**src/rtl/fir_xifu_offload.sv**
```systemverilog
// fir_xifu_offload
// Offloads one custom instruction at a time from the core to an X-IF
// coprocessor and routes coprocessor results back to the register file.
// A request is latched in IDLE, held on the issue channel in ISSUE until
// the coprocessor takes it, and answered by a single commit strobe in
// COMMIT.
// Results that carry a writeback are tracked by a per-ID scoreboard.
//
// Ports
//   clk_i, rst_ni          clock, asynchronous active-low reset
//   req_*                  core offload request (valid/ready, instr, rs1, rs2)
//   xif_issue_*            X-IF issue channel (payload, ID, accept/writeback)
//   xif_commit_*           X-IF commit strobe (ID, kill)
//   xif_result_*           X-IF result channel (always ready outside reset)
//   wb_*                   register-file write port, one cycle after a result
//   illegal_o              one-cycle pulse when the coprocessor rejects
//   err_o                  sticky: unknown result ID or issue timeout
//   busy_o                 FSM not idle or results still outstanding
//
// Optional feature: define FIR_XIFU_OFFLOAD_TIMEOUT_EN to abandon an issue
// that has waited 255 cycles for xif_issue_ready_i (raises err_o).
module fir_xifu_offload #(
  parameter int unsigned X_ID_WIDTH     = 4,
  parameter int unsigned NB_OUTSTANDING = 4
) (
  input  logic                  clk_i,
  input  logic                  rst_ni,
  input  logic                  req_valid_i,
  output logic                  req_ready_o,
  input  logic [31:0]           req_instr_i,
  input  logic [31:0]           req_rs1_i,
  input  logic [31:0]           req_rs2_i,
  output logic                  xif_issue_valid_o,
  input  logic                  xif_issue_ready_i,
  output logic [31:0]           xif_issue_instr_o,
  output logic [31:0]           xif_issue_rs1_o,
  output logic [31:0]           xif_issue_rs2_o,
  output logic [X_ID_WIDTH-1:0] xif_issue_id_o,
  input  logic                  xif_issue_accept_i,
  input  logic                  xif_issue_writeback_i,
  output logic                  xif_commit_valid_o,
  output logic [X_ID_WIDTH-1:0] xif_commit_id_o,
  output logic                  xif_commit_kill_o,
  input  logic                  xif_result_valid_i,
  output logic                  xif_result_ready_o,
  input  logic [X_ID_WIDTH-1:0] xif_result_id_i,
  input  logic [31:0]           xif_result_data_i,
  input  logic [4:0]            xif_result_rd_i,
  input  logic                  xif_result_we_i,
  output logic                  wb_valid_o,
  output logic [4:0]            wb_rd_o,
  output logic [31:0]           wb_data_o,
  output logic                  illegal_o,
  output logic                  err_o,
  output logic                  busy_o
);

  localparam int unsigned NB_ID = 1 << X_ID_WIDTH;
  localparam int unsigned CW    = X_ID_WIDTH + 1;
  localparam logic [CW-1:0] MAX_OUT = CW'(NB_OUTSTANDING);

  typedef enum logic [1:0] {IDLE = 2'd0, ISSUE = 2'd1, COMMIT = 2'd2} state_e;

  state_e                state_q, state_d;
  logic [31:0]           instr_q, rs1_q, rs2_q;
  logic [X_ID_WIDTH-1:0] nid_q, cid_q;
  logic                  kill_q, illegal_q, err_q;
  logic                  rrdy_q;   // low only in the first cycle out of reset
  logic                  wbv_q;
  logic [4:0]            wbrd_q;
  logic [31:0]           wbdata_q;
  logic [NB_ID-1:0]      sb_q, sb_d;
  logic [CW-1:0]         cnt_q, cnt_d;

  logic req_hs, iss_hs, res_hs, res_hit, sb_set, timeout;

  assign req_hs  = req_valid_i & req_ready_o;
  assign iss_hs  = xif_issue_valid_o & xif_issue_ready_i;
  assign res_hs  = xif_result_valid_i & rrdy_q;
  assign res_hit = res_hs & sb_q[xif_result_id_i];
  assign sb_set  = iss_hs & xif_issue_accept_i & xif_issue_writeback_i;

`ifdef FIR_XIFU_OFFLOAD_TIMEOUT_EN
  logic [7:0] to_q, to_d;

  // Counts stalled ISSUE cycles; the 255th stalled cycle abandons the issue.
  always_comb begin
    to_d = 8'd0;
    if (state_q == ISSUE && !xif_issue_ready_i) to_d = to_q + 8'd1;
  end

  assign timeout = (state_q == ISSUE) && !xif_issue_ready_i && (to_q == 8'd254);

  always_ff @(posedge clk_i or negedge rst_ni) begin
    if (!rst_ni) to_q <= 8'd0;
    else         to_q <= to_d;
  end
`else
  assign timeout = 1'b0;
`endif

  // FSM: state register
  always_ff @(posedge clk_i or negedge rst_ni) begin
    if (!rst_ni) state_q <= IDLE;
    else         state_q <= state_d;
  end

  // FSM: next state
  always_comb begin
    state_d = state_q;
    unique case (state_q)
      IDLE:    if (req_hs) state_d = ISSUE;
      ISSUE: begin
        if (iss_hs)       state_d = COMMIT;
        else if (timeout) state_d = IDLE;
      end
      COMMIT:  state_d = IDLE;
      default: state_d = IDLE;
    endcase
  end

  // FSM: outputs
  always_comb begin
    req_ready_o        = 1'b0;
    xif_issue_valid_o  = 1'b0;
    xif_commit_valid_o = 1'b0;
    unique case (state_q)
      IDLE:    req_ready_o = rrdy_q && (cnt_q < MAX_OUT) && !sb_q[nid_q];
      ISSUE:   xif_issue_valid_o  = 1'b1;
      COMMIT:  xif_commit_valid_o = 1'b1;
      default: ;
    endcase
  end

  // Scoreboard: set and clear can hit different IDs in the same cycle, in
  // which case the count moves by +1-1 = 0.
  always_comb begin
    sb_d = sb_q;
    if (res_hit) sb_d[xif_result_id_i] = 1'b0;
    if (sb_set)  sb_d[nid_q]           = 1'b1;
    cnt_d = cnt_q;
    unique case ({sb_set, res_hit})
      2'b10:   cnt_d = cnt_q + CW'(1);
      2'b01:   cnt_d = cnt_q - CW'(1);
      default: ;
    endcase
  end

  always_ff @(posedge clk_i or negedge rst_ni) begin
    if (!rst_ni) begin
      instr_q   <= '0;
      rs1_q     <= '0;
      rs2_q     <= '0;
      nid_q     <= '0;
      cid_q     <= '0;
      kill_q    <= 1'b0;
      illegal_q <= 1'b0;
      err_q     <= 1'b0;
      rrdy_q    <= 1'b0;
      wbv_q     <= 1'b0;
      wbrd_q    <= '0;
      wbdata_q  <= '0;
      sb_q      <= '0;
      cnt_q     <= '0;
    end else begin
      rrdy_q <= 1'b1;
      sb_q   <= sb_d;
      cnt_q  <= cnt_d;
      if (req_hs) begin
        instr_q <= req_instr_i;
        rs1_q   <= req_rs1_i;
        rs2_q   <= req_rs2_i;
      end
      if (iss_hs) begin
        cid_q  <= nid_q;
        kill_q <= ~xif_issue_accept_i;
        nid_q  <= nid_q + X_ID_WIDTH'(1);
      end
      illegal_q <= iss_hs & ~xif_issue_accept_i;
      err_q     <= err_q | (res_hs & ~res_hit) | timeout;
      // x0 is hardwired zero, so a write to rd 0 is suppressed
      wbv_q     <= res_hit & xif_result_we_i & (xif_result_rd_i != 5'd0);
      if (res_hit & xif_result_we_i & (xif_result_rd_i != 5'd0)) begin
        wbrd_q   <= xif_result_rd_i;
        wbdata_q <= xif_result_data_i;
      end
    end
  end

  assign xif_issue_instr_o  = instr_q;
  assign xif_issue_rs1_o    = rs1_q;
  assign xif_issue_rs2_o    = rs2_q;
  assign xif_issue_id_o     = nid_q;
  assign xif_commit_id_o    = cid_q;
  assign xif_commit_kill_o  = kill_q;
  assign xif_result_ready_o = rrdy_q;
  assign wb_valid_o         = wbv_q;
  assign wb_rd_o            = wbrd_q;
  assign wb_data_o          = wbdata_q;
  assign illegal_o          = illegal_q;
  assign err_o              = err_q;
  assign busy_o             = (state_q != IDLE) || (cnt_q != '0);

endmodule

```
**config.mk**
```make
export PLATFORM = asap7
export DESIGN_NAME = fir_xifu_offload
export DESIGN_NICKNAME = d
export VERILOG_FILES = /design/src/rtl/fir_xifu_offload.sv
export SDC_FILE = /design/constraint.sdc
export NUM_CORES = 1
export LEC_CHECK = 0
export BUFFER_PORTS_ARGS = -buffer_cell BUFx2_ASAP7_75t_R
export CAP_MARGIN = 20
export CELL_PAD_IN_SITES_DETAIL_PLACEMENT = 0
export CELL_PAD_IN_SITES_GLOBAL_PLACEMENT = 1
export CORE_UTILIZATION = 41
export CORNER = TC
export CTS_CLUSTER_DIAMETER = 10
export CTS_CLUSTER_SIZE = 20
export DETAILED_ROUTE_END_ITERATION = 6
export PLACE_DENSITY = 0.89
export SLEW_MARGIN = 20
export SYNTH_ARGS = -nofsm -noshare
export SYNTH_HDL_FRONTEND = slang
export SYNTH_SLANG_ARGS = --single-unit
```
**constraint.sdc**
```tcl
# times in ps, capacitances in fF
create_clock -name clk_i -period 500 [get_ports clk_i]
set_input_delay 75 -clock clk_i [delete_from_list [all_inputs] [get_ports clk_i]]
set_output_delay 75 -clock clk_i [all_outputs]
set_load 2 [all_outputs]
```
**asap7_excerpts/config.mk**
```make
# Excerpt of asap7/config.mk
# The design's config.mk overrides what is set with ?=.
export DONT_USE_CELLS          = *x1p*_ASAP7* *xp*_ASAP7*
export DONT_USE_CELLS          += SDF* ICG*
export IO_PLACER_H             ?= M4
export IO_PLACER_V             ?= M5
export MIN_ROUTING_LAYER       ?= M2
export MIN_CLK_ROUTING_LAYER   ?= M4
export MAX_ROUTING_LAYER       ?= M7
```
**asap7_excerpts/tech.lef**
```lef
# Excerpt of asap7/lef/asap7_tech_1x_201209.lef
LAYER M2
  TYPE ROUTING ;
  DIRECTION HORIZONTAL ;
  WIDTH 0.018 ;
  PITCH 0.045 0.036 ;
END M2
LAYER M3
  TYPE ROUTING ;
  DIRECTION VERTICAL ;
  PITCH 0.036 ;
  WIDTH 0.018 ;
END M3
LAYER M4
  TYPE ROUTING ;
  DIRECTION HORIZONTAL ;
  PITCH 0.048 ;
  WIDTH 0.024 ;
END M4
LAYER M5
  TYPE ROUTING ;
  DIRECTION VERTICAL ;
  PITCH 0.048 ;
  WIDTH 0.024 ;
END M5
LAYER M6
  TYPE ROUTING ;
  DIRECTION HORIZONTAL ;
  PITCH 0.064 ;
  WIDTH 0.032 ;
END M6
LAYER M7
  TYPE ROUTING ;
  DIRECTION VERTICAL ;
  PITCH 0.064 ;
  WIDTH 0.032 ;
  TYPE ROUTING ;
  DIRECTION VERTICAL ;
END M7
# Excerpt of asap7/lef/asap7sc7p5t_28_R_1x_220121a.lef
SITE asap7sc7p5t
  CLASS CORE ;
  SIZE 0.054 BY 0.270 ;
END asap7sc7p5t
```
**asap7_excerpts/setRC.tcl**
```tcl
# Excerpt of asap7/setRC.tcl
# kohm/um and fF/um, for estimates until the routed wires are extracted.
set_layer_rc -layer M2 -resistance 4.62311E-02 -capacitance 1.84542E-01
set_layer_rc -layer M3 -resistance 3.63251E-02 -capacitance 1.53955E-01
set_layer_rc -layer M4 -resistance 2.03083E-02 -capacitance 1.89434E-01
set_layer_rc -layer M5 -resistance 1.93005E-02 -capacitance 1.71593E-01
set_layer_rc -layer M6 -resistance 1.18619E-02 -capacitance 1.76146E-01
set_layer_rc -layer M7 -resistance 1.25311E-02 -capacitance 1.47030E-01
set_wire_rc -signal -resistance 3.23151E-02 -capacitance 1.73323E-01
set_wire_rc -clock -resistance 5.13971E-02 -capacitance 1.44549E-01
```
**asap7_excerpts/cells.lib**
```liberty
/* Excerpt of the cell library that the flow read, with its values unchanged. It holds, for a
   selection of cell families, the type with the most instances after synthesis (run 1). It also
   covers part of the worst setup path after layout (run 1). Delay tables are given for some arcs of
   that path, cut to the rows and columns near its slews and loads. Where several tables fit an
   arc's edges, the slowest sets its delay; tables that set no delay on this path are left out.
   Units and nominal conditions, the same in each file, are given once. Everything else is left out.
   */
/* asap7/lib/NLDM/asap7sc7p5t_AO_RVT_TT_nldm_211120.lib.gz */
library (asap7sc7p5t_AO_RVT_TT_nldm_211120) {
  delay_model : table_lookup;
  capacitive_load_unit (1,ff);
  leakage_power_unit : "1pW";
  time_unit : "1ps";
  voltage_unit : "1V";
  input_threshold_pct_fall : 50;
  input_threshold_pct_rise : 50;
  nom_temperature : 25;
  nom_voltage : 0.7;
  output_threshold_pct_fall : 50;
  output_threshold_pct_rise : 50;
  slew_lower_threshold_pct_fall : 10;
  slew_lower_threshold_pct_rise : 10;
  slew_upper_threshold_pct_fall : 90;
  slew_upper_threshold_pct_rise : 90;
  operating_conditions (PVT_0P7V_25C) {
    process : 1;
    temperature : 25;
    voltage : 0.7;
  }
  cell (AO21x2_ASAP7_75t_R) {
    area : 0.10206;
    leakage_power () {
      value : 173.034;
    }
    pin (Y) {
      direction : output;
      function : "(A1 * A2) + (B)";
    }
    pin (A1) {
      direction : input;
      capacitance : 0.556339;
    }
    pin (A2) {
      direction : input;
      capacitance : 0.5718;
    }
    pin (B) {
      direction : input;
      capacitance : 0.572446;
    }
  }
}
/* asap7/lib/NLDM/asap7sc7p5t_INVBUF_RVT_TT_nldm_220122.lib.gz */
library (asap7sc7p5t_INVBUF_RVT_TT_nldm_211120) {
  lu_table_template (delay_template_7x7_x1) {
    variable_1 : input_net_transition;
    variable_2 : total_output_net_capacitance;
  }
  cell (BUFx2_ASAP7_75t_R) {
    area : 0.0729;
    pin (Y) {
      direction : output;
      function : "A";
      timing () {
        related_pin : "A";
        timing_sense : positive_unate;
        timing_type : combinational;
        cell_rise (delay_template_7x7_x1) {
          index_1 ("5, 10, 20");
          index_2 ("1.44, 2.88");
          values ( \
            "17.1391, 20.4947", \
            "18.9382, 22.2233", \
            "22.2077, 25.515" \
          );
        }
      }
    }
    pin (A) {
      direction : input;
      capacitance : 0.534279;
    }
  }
  cell (INVx1_ASAP7_75t_R) {
    area : 0.04374;
    leakage_power () {
      value : 51.1588;
    }
    pin (Y) {
      direction : output;
      function : "!A";
    }
    pin (A) {
      direction : input;
      capacitance : 0.619928;
    }
  }
  cell (INVx2_ASAP7_75t_R) {
    area : 0.05832;
    pin (Y) {
      direction : output;
      function : "!A";
      timing () {
        related_pin : "A";
        timing_sense : negative_unate;
        timing_type : combinational;
        cell_fall (delay_template_7x7_x1) {
          index_1 ("40, 80, 160");
          index_2 ("2.88, 5.76");
          values ( \
            "17.2747, 24.2315", \
            "22.9061, 32.6405", \
            "30.1373, 43.4081" \
          );
        }
      }
    }
    pin (A) {
      direction : input;
      capacitance : 1.19281;
    }
  }
}
/* asap7/lib/NLDM/asap7sc7p5t_OA_RVT_TT_nldm_211120.lib.gz */
library (asap7sc7p5t_OA_RVT_TT_nldm_211120) {
  lu_table_template (delay_template_7x7_x1) {
    variable_1 : input_net_transition;
    variable_2 : total_output_net_capacitance;
  }
  cell (OA211x2_ASAP7_75t_R) {
    area : 0.11664;
    pin (Y) {
      direction : output;
      function : "(A1 * B * C) + (A2 * B * C)";
      timing () {
        related_pin : "A1";
        timing_sense : positive_unate;
        timing_type : combinational;
        cell_fall (delay_template_7x7_x1) {
          index_1 ("10, 20, 40");
          index_2 ("1.44, 2.88");
          values ( \
            "32.9037, 36.8356", \
            "35.2463, 39.199", \
            "40.2139, 44.1153" \
          );
        }
      }
      timing () {
        related_pin : "C";
        timing_sense : positive_unate;
        timing_type : combinational;
        when : "(A1 * A2 * B)";
        cell_fall (delay_template_7x7_x1) {
          index_1 ("20, 40, 80");
          index_2 ("1.44, 2.88");
          values ( \
            "42.104, 46.1781", \
            "49.774, 53.8421", \
            "64.0913, 68.2256" \
          );
        }
      }
    }
    pin (A1) {
      direction : input;
      capacitance : 0.488092;
    }
    pin (A2) {
      direction : input;
      capacitance : 0.516908;
    }
    pin (B) {
      direction : input;
      capacitance : 0.393812;
    }
    pin (C) {
      direction : input;
      capacitance : 0.404454;
    }
  }
}
/* asap7/lib/NLDM/asap7sc7p5t_SEQ_RVT_TT_nldm_220123.lib */
library (asap7sc7p5t_SEQ_RVT_TT_nldm_220123) {
  lu_table_template (delay_template_7x7) {
    variable_1 : input_net_transition;
    variable_2 : total_output_net_capacitance;
  }
  cell (DFFASRHQNx1_ASAP7_75t_R) {
    area : 0.37908;
    leakage_power () {
      value : 288.555;
    }
    pin (QN) {
      direction : output;
      function : "IQN";
      timing () {
        related_pin : "CLK";
        timing_sense : non_unate;
        timing_type : rising_edge;
        cell_rise (delay_template_7x7) {
          index_1 ("10, 20");
          index_2 ("5.76, 11.52, 23.04");
          values ( \
            "80.8384, 105.117, 151.12", \
            "84.197, 108.496, 154.343" \
          );
        }
      }
    }
    pin (CLK) {
      direction : input;
      capacitance : 0.462899;
    }
    pin (D) {
      direction : input;
      capacitance : 0.561679;
    }
    pin (RESETN) {
      direction : input;
      capacitance : 0.73979;
    }
    pin (SETN) {
      direction : input;
      capacitance : 1.07945;
    }
    ff (IQN,IQNN) {
      clear : "!SETN";
      clocked_on : "CLK";
      next_state : "!D";
      preset : "!RESETN";
    }
  }
}
/* asap7/lib/NLDM/asap7sc7p5t_SIMPLE_RVT_TT_nldm_211120.lib.gz */
library (asap7sc7p5t_SIMPLE_RVT_TT_nldm_211120) {
  lu_table_template (delay_template_7x7_x1) {
    variable_1 : input_net_transition;
    variable_2 : total_output_net_capacitance;
  }
  cell (AND2x2_ASAP7_75t_R) {
    area : 0.08748;
    leakage_power () {
      value : 149.786;
    }
    pin (Y) {
      direction : output;
      function : "(A * B)";
    }
    pin (A) {
      direction : input;
      capacitance : 0.483326;
    }
    pin (B) {
      direction : input;
      capacitance : 0.526322;
    }
  }
  cell (NOR2x1_ASAP7_75t_R) {
    area : 0.08748;
    leakage_power () {
      value : 82.0628;
    }
    pin (Y) {
      direction : output;
      function : "(!A * !B)";
      timing () {
        related_pin : "A";
        timing_sense : negative_unate;
        timing_type : combinational;
        cell_rise (delay_template_7x7_x1) {
          index_1 ("20, 40, 80");
          index_2 ("0.72, 1.44");
          values ( \
            "13.4771, 16.6966", \
            "16.7342, 20.6124", \
            "20.8504, 25.9927" \
          );
        }
      }
    }
    pin (A) {
      direction : input;
      capacitance : 1.00136;
    }
    pin (B) {
      direction : input;
      capacitance : 1.01718;
    }
  }
  cell (OR3x1_ASAP7_75t_R) {
    area : 0.08748;
    pin (Y) {
      direction : output;
      function : "(A) + (B) + (C)";
      timing () {
        related_pin : "C";
        timing_sense : positive_unate;
        timing_type : combinational;
        cell_fall (delay_template_7x7_x1) {
          index_1 ("5, 10, 20, 40");
          index_2 ("2.88, 5.76");
          values ( \
            "37.4773, 47.77", \
            "38.621, 48.8835", \
            "40.6799, 50.9759", \
            "44.4442, 54.7112" \
          );
        }
      }
    }
    pin (A) {
      direction : input;
      capacitance : 0.591509;
    }
    pin (B) {
      direction : input;
      capacitance : 0.553062;
    }
    pin (C) {
      direction : input;
      capacitance : 0.553348;
    }
  }
}
```
======== Cells and area after synthesis (run 1), for the excerpt's cell types ========
cells by type
  cell type                      count  total area (um2)
  DFFASRHQNx1                    169    64.065
  INVx1                          168    7.348
  AO21x2                         115    11.737
  NOR2x1                         101    8.835
  AND2x2                         51     4.461
  OA211x2                        16     1.866
  OR3x1                          13     1.137
  BUFx2                          6      0.437
  INVx2                          4      0.233
  types not in the excerpt (21)  160    18.196
  all cells                      803    118.317

======== Cell delays on the worst setup path of the routed design (run 1) ========
Extracted parasitics: loads include the wires, and delays are computed at the effective capacitance, not at the whole load.
start of the path
  kind .................................... register to output
  launch clock arrival .................... 85.1 ps
arc by arc
  cell type    arc        edge in and out  input wire delay (ps)  input slew (ps)  load (fF)  arc delay (ps)  output arrival (ps)
  DFFASRHQNx1  CLK -> QN  rise -> rise     0.0                    17.7             8.66       95.0            180.1
  INVx2        A -> Y     rise -> fall     1.1                    91.3             5.29       32.1            213.3
  OA211x2      C -> Y     fall -> fall     0.6                    39.5             0.53       47.0            260.8
  OA211x2      A1 -> Y    fall -> fall     0.0                    12.4             0.80       31.7            292.6
  OR3x1        C -> Y     fall -> fall     0.1                    13.7             5.25       47.5            340.1
  NOR2x1       A -> Y     fall -> rise     0.2                    43.8             1.19       19.7            360.0
  BUFx2        A -> Y     rise -> rise     0.3                    20.0             2.13       23.7            384.0
end of the path
  arrival time ............................ 384.2 ps
  required time ........................... 425.0 ps
  slack ................................... 40.8 ps

==> reports/results.tsv, run 1 <==
metric	value	unit
h-tree-depth	4	
cts_tree	built	
yosys_warnings	1	
status	complete, no violations	
crit_type	reg -> out	
avgSynthCellArea	0.147	sq um
dp_hpwl	2.04	mm
async_flop_share	1.00	
grt_overflow_total	0	
path_max_fanout	10	
crit_top_cell	OA211x2	
synth.distinct_cells	30	
grt_max_degree	79	
clk_latency	85	ps
cts_hold_buf	1	
cts_buffers	17	
placement_rows	62	
die_area	361	sq um
r2r_setup_slack	61	ps
p_leak	102	nW
ir_drop	3600	uV
pin_count	295	
clk_path_buf_depth	2	
dr_total_vias	8536	
drcViolationCount	0	
synthCells	803	
netlist_area	118	sq um
first_iter_violations	241	
grt_usage	0.0887	
cp_slowest_stage_delay	95	ps
path_delay_family	flip-flops	
startpoint_type	register	
hp-start	xif_result_data_i[0]	
ctsResizeCount	0	
fillCellCount	1519	
finalPower	0.00182	W
drtAntennaViolNets	0	
worstReg2RegEnd	xif_issue_instr_o[12]	
min-delay-path-class	in -> reg	
drt_pass1_iterations	3	
worst_pin_slew	215	ps
totalWireLength	2.64	mm
nNetsFinal	1411	
drive_gt1_frac	0.426	
cts-root-buf	BUFx4	
numClockSinks	169	
wire_per_inst	1.88	um
syn_to_final_growth	29.0	%
crit_slowest_cell	DFFASRHQNx1	
maxCapViolCount	0	
grt_setup_unrepaired	false	
gp_congestion	0.564	
diodes	0	
min_to	wb_data_o[0]	
final_hold_viol_count	0	
postCtsSetupRepairBufs	0	
core_area	284	sq um
crit_required	425	ps
r2r-start	xif_issue_id_o[0]	
setup_viol	0	
clk_pin_slew	19	ps
synth_top_flop_cell	DFFASRHQNx1	
arrival	384	ps
max-slew-margin-rel	0.329	
period_needed	459	ps
report.final.slew_viol_count	0	
start_util	0.417	
die_x	19.0	um
viasPerCell	6.10	
path_cells	INVx2 -> OA211x2 -> OA211x2 -> OR3x1 -> NOR2x1 -> BUFx2	
path_buf_inv	2	
final_common_cell	BUFx2	
final_cell_mix	295 x BUFx2, 170 x TIEHIx1, 169 x DFFASRHQNx1	
finalSetupTns	0	ps
fin_skew	6.26	ps
ff2ff_path_depth	8	
grt_pass1_vias	7681	
grt_pass1_wl	4.11	mm
die_h	19.0	um
holdPathStages	2	
fmax	2.18	GHz
ys_ff_latch	169	
cellPowerDensity	11900	nW/um^2
cp-end-kind	primary output	
portBuffers	294	
fin_crit_sh	0.918	
yosysSeqAreaShare	0.541	
per-layer routing:
layer  track usage  routed length, um  vias to the layer above
M1               -                  -                     3223
M2           0.210                970                     4538
M3           0.156               1140                      645
M4          0.0456                410                      130
M5          0.0302                119                        0
M6               0                  0                        0
M7               0                  0                        -
synthesized netlist by cell type, types with 4 or more instances:
library cell  number  area share
AND2x2            51       0.038
AND3x1            12      0.0089
AO21x1            38       0.028
AO21x2           115       0.099
AOI21x1            4      0.0039
BUFx12f           12       0.027
BUFx2              6      0.0037
BUFx3             17       0.013
DFFASRHQNx1      169        0.54
INVx1            168       0.062
INVx2              4      0.0020
NAND2x1           26       0.019
NOR2x1           101       0.075
OA211x2           16       0.016
OA21x2             7      0.0060
OAI21x1           12       0.012
OAI22x1            5      0.0062
OR2x2              4      0.0030
OR3x1             13      0.0096
XNOR2x2            5      0.0068
how the worst max path moves through the flow:
stage | from | end | slack, ps | depth (start not counted)
2_1_floorplan | xif_result_id_i[1] | cnt_q[3] | 60 | 13
3_3_place_gp | xif_result_id_i[1] | cnt_q[3] | 31 | 13
3_5_place_dp | xif_result_id_i[1] | cnt_q[3] | 24 | 13
4_1_cts | xif_issue_id_o[0] | req_ready_o | 36 | 6
5_1_grt | xif_issue_id_o[0] | req_ready_o | 21 | 6
6_report | xif_issue_id_o[0] | req_ready_o | 41 | 6
flip-flops by register name (all words and copies together) (netlist names), 2 cells and up:
signal	flops
cnt_q	5
sb_q	16
xif_issue_id_o	4
xif_issue_instr_o	32
wb_rd_o	5
xif_issue_rs1_o	32
xif_issue_rs2_o	32
xif_commit_id_o	4
wb_data_o	32
state_q	2
kinds of logic (layout without fill, tap and decap cells):
kind of cell               Yosys count  count (layout)  synth area share
AOI/OAI and AO/OA                  200             200             0.174
buffers and inverters              209             512             0.109
DFF                                169             169             0.541
and+or+nand+nor                    216             216             0.163
other                                1             170          0.000370
adders and majority gates            2               2           0.00345
xor gates and xnor gates             6               6           0.00826
layout make-up:
type                            count  area [sq um]  area share
Tie cell                          170          7.44      0.0487
Tap cell                          124          3.62      0.0237
Inverter                          172          7.58      0.0497
Clock buffer                       21          4.02      0.0264
Clock inverter                      9         0.991     0.00650
Timing Repair Buffer              310          23.6       0.155
Multi-Input combinational cell    424          41.3       0.270
Sequential cell                   169          64.1       0.420
worst register-to-register path, stage delays in order, from the launching register on:
cell and delay, ps:
DFFASRHQNx1 95, INVx2 33, OA211x2 48, OA211x2 32, OR3x1 48, NOR3x2 66, BUFx6f 60, NOR2x1 22
AO21x2 27
report_power, final:
group          internal, W  total, W  switching, W
clock             0.000174  0.000325      0.000152
sequential        0.000617  0.000731      0.000114
combinational     0.000410  0.000765      0.000355
metrics by stage:
stage                      util  instances  setup slack, ps  cell area (sq um)  hold slack, ps
after floorplan               -        972             59.5                126            53.8
after global placement    0.520       1368             31.3                147            58.6
after CTS                 0.538       1399             35.5                153            5.79
after detailed placement  0.520       1368             24.4                147            59.5
final                     0.538       1399             40.8                153            7.58
after global routing      0.538       1399             20.7                153           0.220
Power figures use the tool's default switching activity.
==> run 2: changes to the inputs <==
- CORE_UTILIZATION: 41 -> 37
- CTS_CLUSTER_SIZE: 20 -> 30
- PLACE_DENSITY: 0.89 -> 0.85
- clock period: 500 -> 395 ps (I/O delays scaled with it)
==> run 2 against run 1 <==
Global-route usage about the same. Critical path depth grew 1. The run now ends with setup timing unresolved. Critical path type unchanged. Die area rose by 9.6%. Sequential cell count did not move. Combinational power grew 37%. Via count is 10% higher. Clock skew fell by 0.053 ps. Non-clock buffer count increased by 166. Clock-buffer cell count grew 1.
==> reports/results.tsv, run 2 (synthesis results as in run 1) <==
metric	value	unit
h-tree-depth	4	
gp_congestion	0.561	
fin_skew	6.21	ps
syn_to_final_growth	40.8	%
pin_count	295	
cp-end-kind	primary output	
wire_per_inst	1.87	um
dp_hpwl	2.12	mm
period_needed	402	ps
setup_viol	1	
final_hold_viol_count	0	
r2r_setup_slack	3	ps
diodes	0	
final_cell_mix	428 x BUFx2, 170 x TIEHIx1, 169 x DFFASRHQNx1	
startpoint_type	register	
grt_setup_unrepaired	true	
cellPowerDensity	14300	nW/um^2
cts_tree	built	
violations	setup timing	
core_area	313	sq um
die_h	19.9	um
drcViolationCount	0	
ff2ff_path_depth	11	
numClockSinks	169	
fillCellCount	1633	
maxCapViolCount	0	
clk_path_buf_depth	2	
placement_rows	65	
dr_total_vias	9390	
viasPerCell	5.97	
finalPower	0.00239	W
ir_drop	3760	uV
finalSetupTns	-6.50	ps
totalWireLength	2.94	mm
portBuffers	294	
fin_crit_sh	1.02	
drt_pass1_iterations	4	
holdPathStages	3	
drtAntennaViolNets	0	
crit_type	reg -> out	
layout_setup_ws	-6.50	ps
place_inst	1397	
arrival	342	ps
grt_pass1_vias	8816	
nNetsFinal	1577	
worst_pin_slew	155	ps
first_iter_violations	220	
die_area	395	sq um
min-delay-path-class	in -> reg	
grt_overflow_total	0	
report.final.slew_viol_count	0	
drive_gt1_frac	0.497	
status	finished with violations	
final_common_cell	BUFx2	
p_leak	119	nW
crit_required	336	ps
die_x	19.9	um
path_max_fanout	7	
final_cells	1572	
clk_pin_slew	17	ps
fmax	2.49	GHz
grt_usage	0.0886	
max-slew-margin-rel	0.514	
start_util	0.378	
grt_max_degree	67	
grt_pass1_wl	4.47	mm
cts_buffers	17	
clk_latency	86	ps
cts-root-buf	BUFx4	
[run 2: cell types whose count changed in the layout (fill, tap and decap cells not counted), sizes merged]
cell     previous run  this run
BUF               331       498
CKINVDC             1         0
INV               180       181
[run 2: metrics by stage]
step	utilization	instance area [sq um]	hold slack (ps)	setup slack [ps]
after CTS	0.527	165	3.12	-7.72
final	0.533	167	6.50	-6.50
after floorplan	-	126	38.1	-19.1
after global routing	0.533	167	2.01	-20.4
after global placement	0.479	150	58.8	-37.4
after detailed placement	0.479	150	61.6	-41.8
[run 2: routing by layer]
layer,wire length [um],GRT usage,vias up
M7,0,0,-
M6,3,0,0
M5,124,0.0256,2
M4,472,0.0484,142
M3,1300,0.165,706
M2,1040,0.200,4984
M1,-,-,3556
[run 2: power breakdown]
group          switching [W]  internal, W  total (W)  leakage [nW]
clock               0.000197     0.000218   0.000415          6.86
combinational       0.000484     0.000568    0.00105          81.6
sequential          0.000141     0.000781   0.000922          30.4
[run 2: area by class of cell]
| cell class | instances | area, sq um | share of cell area |
|---|---|---|---|
| Clock buffer | 22 | 4.04 | 0.0242 |
| Clock inverter | 9 | 0.816 | 0.00490 |
| Inverter | 172 | 7.61 | 0.0457 |
| Multi-Input combinational cell | 424 | 41.6 | 0.250 |
| Sequential cell | 169 | 64.1 | 0.385 |
| Tap cell | 130 | 3.79 | 0.0228 |
| Tie cell | 170 | 7.44 | 0.0446 |
| Timing Repair Buffer | 476 | 37.2 | 0.223 |
[run 2: worst max-delay path, cell delays in order, from the launching register on]
cell and delay (ps):
DFFASRHQNx1 73, BUFx6f 31, NAND2x1 10, OA211x2 36, OR3x1 29, OA211x2 42, NOR2x1 12, BUFx3 21
[run 2: worst paths after layout]
path                                         end               from
max                                  req_ready_o  xif_issue_id_o[1]
min                                   state_q[0]  xif_issue_ready_i
max reg2reg                   xif_issue_rs2_o[0]  xif_issue_id_o[1]
min reg2reg                    xif_commit_kill_o  xif_commit_kill_o
max in group asynchronous          wb_data_o[21]             rst_ni
min in group asynchronous  xif_issue_instr_o[26]             rst_ni
[run 2: repair_timing]
action | 4_1_cts | 5_1_grt
hold endpoints to repair | 140 | 0
endpoints found under the setup margin | 1 | 88
hold buffers | 133 | 0
pin swaps | 2 | 7
resized for setup | 4 | 19
gates cloned | 2 | 3
setup buffers | 3 | 3
==> run 3: changes to the inputs <==
- SETUP_SLACK_MARGIN: unset -> 20.0
==> run 3 against run 2 <==
The run still ends with setup timing unresolved. Setup slack improved by 2.7 ps. Routed wire length grew 4.8%. Clock skew grew 0.61 ps. Largest power group unchanged.
==> reports/results.tsv, run 3 (synthesis results as in run 1) <==
metric	value	unit
path_max_fanout	7	
first_iter_violations	158	
fin_skew	6.82	ps
numClockSinks	169	
viasPerCell	6.04	
setup_viol	1	
worst_pin_slew	167	ps
drcViolationCount	0	
violations	setup timing	
dp_hpwl	2.13	mm
core_area	313	sq um
cp-end-kind	primary output	
drt_pass1_iterations	4	
dp_slack	-39.1	ps
fmax	2.51	GHz
wire_per_inst	1.93	um
grt_setup_unrepaired	true	
cts_buffers	17	
layout_setup_ws	-3.81	ps
final_cells	1598	
cellPowerDensity	14000	nW/um^2
nNetsFinal	1602	
die_area	395	sq um
final_cell_mix	427 x BUFx2, 170 x TIEHIx1, 169 x DFFASRHQNx1	
min-delay-path-class	in -> async	
report.final.slew_viol_count	0	
start_util	0.378	
path_cells	BUFx6f -> NAND2x1 -> OA211x2 -> OA211x2 -> OR3x2 -> NOR2x1 -> BUFx3	
fin_crit_sh	1.01	
gp_congestion	0.576	
finish.utilization	0.551	
final_common_cell	BUFx2	
diodes	0	
clk_pin_slew	18	ps
die_x	19.9	um
cp_slowest_stage_delay	73	ps
crit_slowest_cell	DFFASRHQNx1	
status	finished with violations	
grt_pass1_vias	9106	
ir_drop	3480	uV
crit_required	336	ps
period_needed	399	ps
clk_latency	87	ps
cts-root-buf	BUFx4	
startpoint_type	register	
syn_to_final_growth	45.6	%
r2r_setup_slack	8	ps
finalPower	0.00241	W
clk_path_buf_depth	2	
grt_usage	0.0931	
p_leak	132	nW
max-slew-margin-rel	0.478	
drive_gt1_frac	0.506	
arrival	340	ps
grt_max_degree	55	
portBuffers	294	
grt_overflow_total	0	
drtAntennaViolNets	0	
grt_pass1_wl	4.69	mm
crit_top_cell	OA211x2	
h-tree-depth	4	
totalWireLength	3.08	mm
crit_type	reg -> out	
place_inst	1396	
cts_tree	built	
final_hold_viol_count	0	
maxCapViolCount	0	
dr_total_vias	9654	
die_h	19.9	um
placement_rows	65	
pin_count	295	
run 3: cell types whose count changed in the layout (fill, tap and decap cells not counted), sizes merged:
cell,change
BUF,+21
CKINVDC,+5
run 3: worst max-delay path: cells and delay by family, from the launching register on:
family	cells	cell delay (ps)
buffers and inverters	2	49
DFF	1	73
and+or+nand+nor	3	60
AOI/OAI and AO/OA	2	67
run 3: metal layers:
layer	track usage	vias to the layer above	wire length, um
M3	0.178	785	1410
M5	0.0254	0	123
M1	-	3607	-
M6	0	0	0
M7	0	-	0
M2	0.211	5109	1060
M4	0.0454	153	492
run 3: where the power goes:
part	internal (W)	switching [W]	total, W
Combinational	0.000579	0.000487	0.00107
Clock	0.000205	0.000216	0.000422
Sequential	0.000781	0.000142	0.000922
run 3: area by class of cell:
type / count / area [sq um]
Clock buffer: 18 / 3.54
Clock inverter: 14 / 2.39
Fill cell: 1580 / 140
Inverter: 172 / 7.61
Multi-Input combinational cell: 424 / 41.6
Sequential cell: 169 / 64.1
Tap cell: 130 / 3.79
Tie cell: 170 / 7.44
Timing Repair Buffer: 501 / 41.8
run 3: repair_timing:
action / in CTS / in global routing
hold endpoints to repair: 153 / 1
pin swaps: 9 / 7
setup endpoints to repair: 42 / 98
cloned: 7 / 11
gates resized for setup: 18 / 31
setup buffers: 8 / 10
hold buffers: 133 / 1
run 3: through the flow:
stage | instance area, sq um | hold slack [ps] | TNS (ps)
after global routing | 172 | 1.40 | -92.8
final | 172 | 1.99 | -3.81
after CTS | 168 | 0.683 | -7.41
after floorplan | 126 | 38.1 | -19.1
after global placement | 150 | 58.7 | -54.8
after detailed placement | 150 | 59.1 | -69.7
run 3: final timing paths:
| check | startpoint | end | cells after the start |
|---|---|---|---|
| max reg2reg | xif_issue_id_o[1] | xif_issue_instr_o[2] | 12 |
| max in group asynchronous | rst_ni | illegal_o | 3 |
| max | xif_issue_id_o[1] | req_ready_o | 7 |
| min | rst_ni | xif_issue_instr_o[30] | 2 |
| min reg2reg | xif_commit_kill_o | xif_commit_kill_o | 1 |
| min in group clk_i | xif_result_data_i[3] | wb_data_o[3] | 3 |
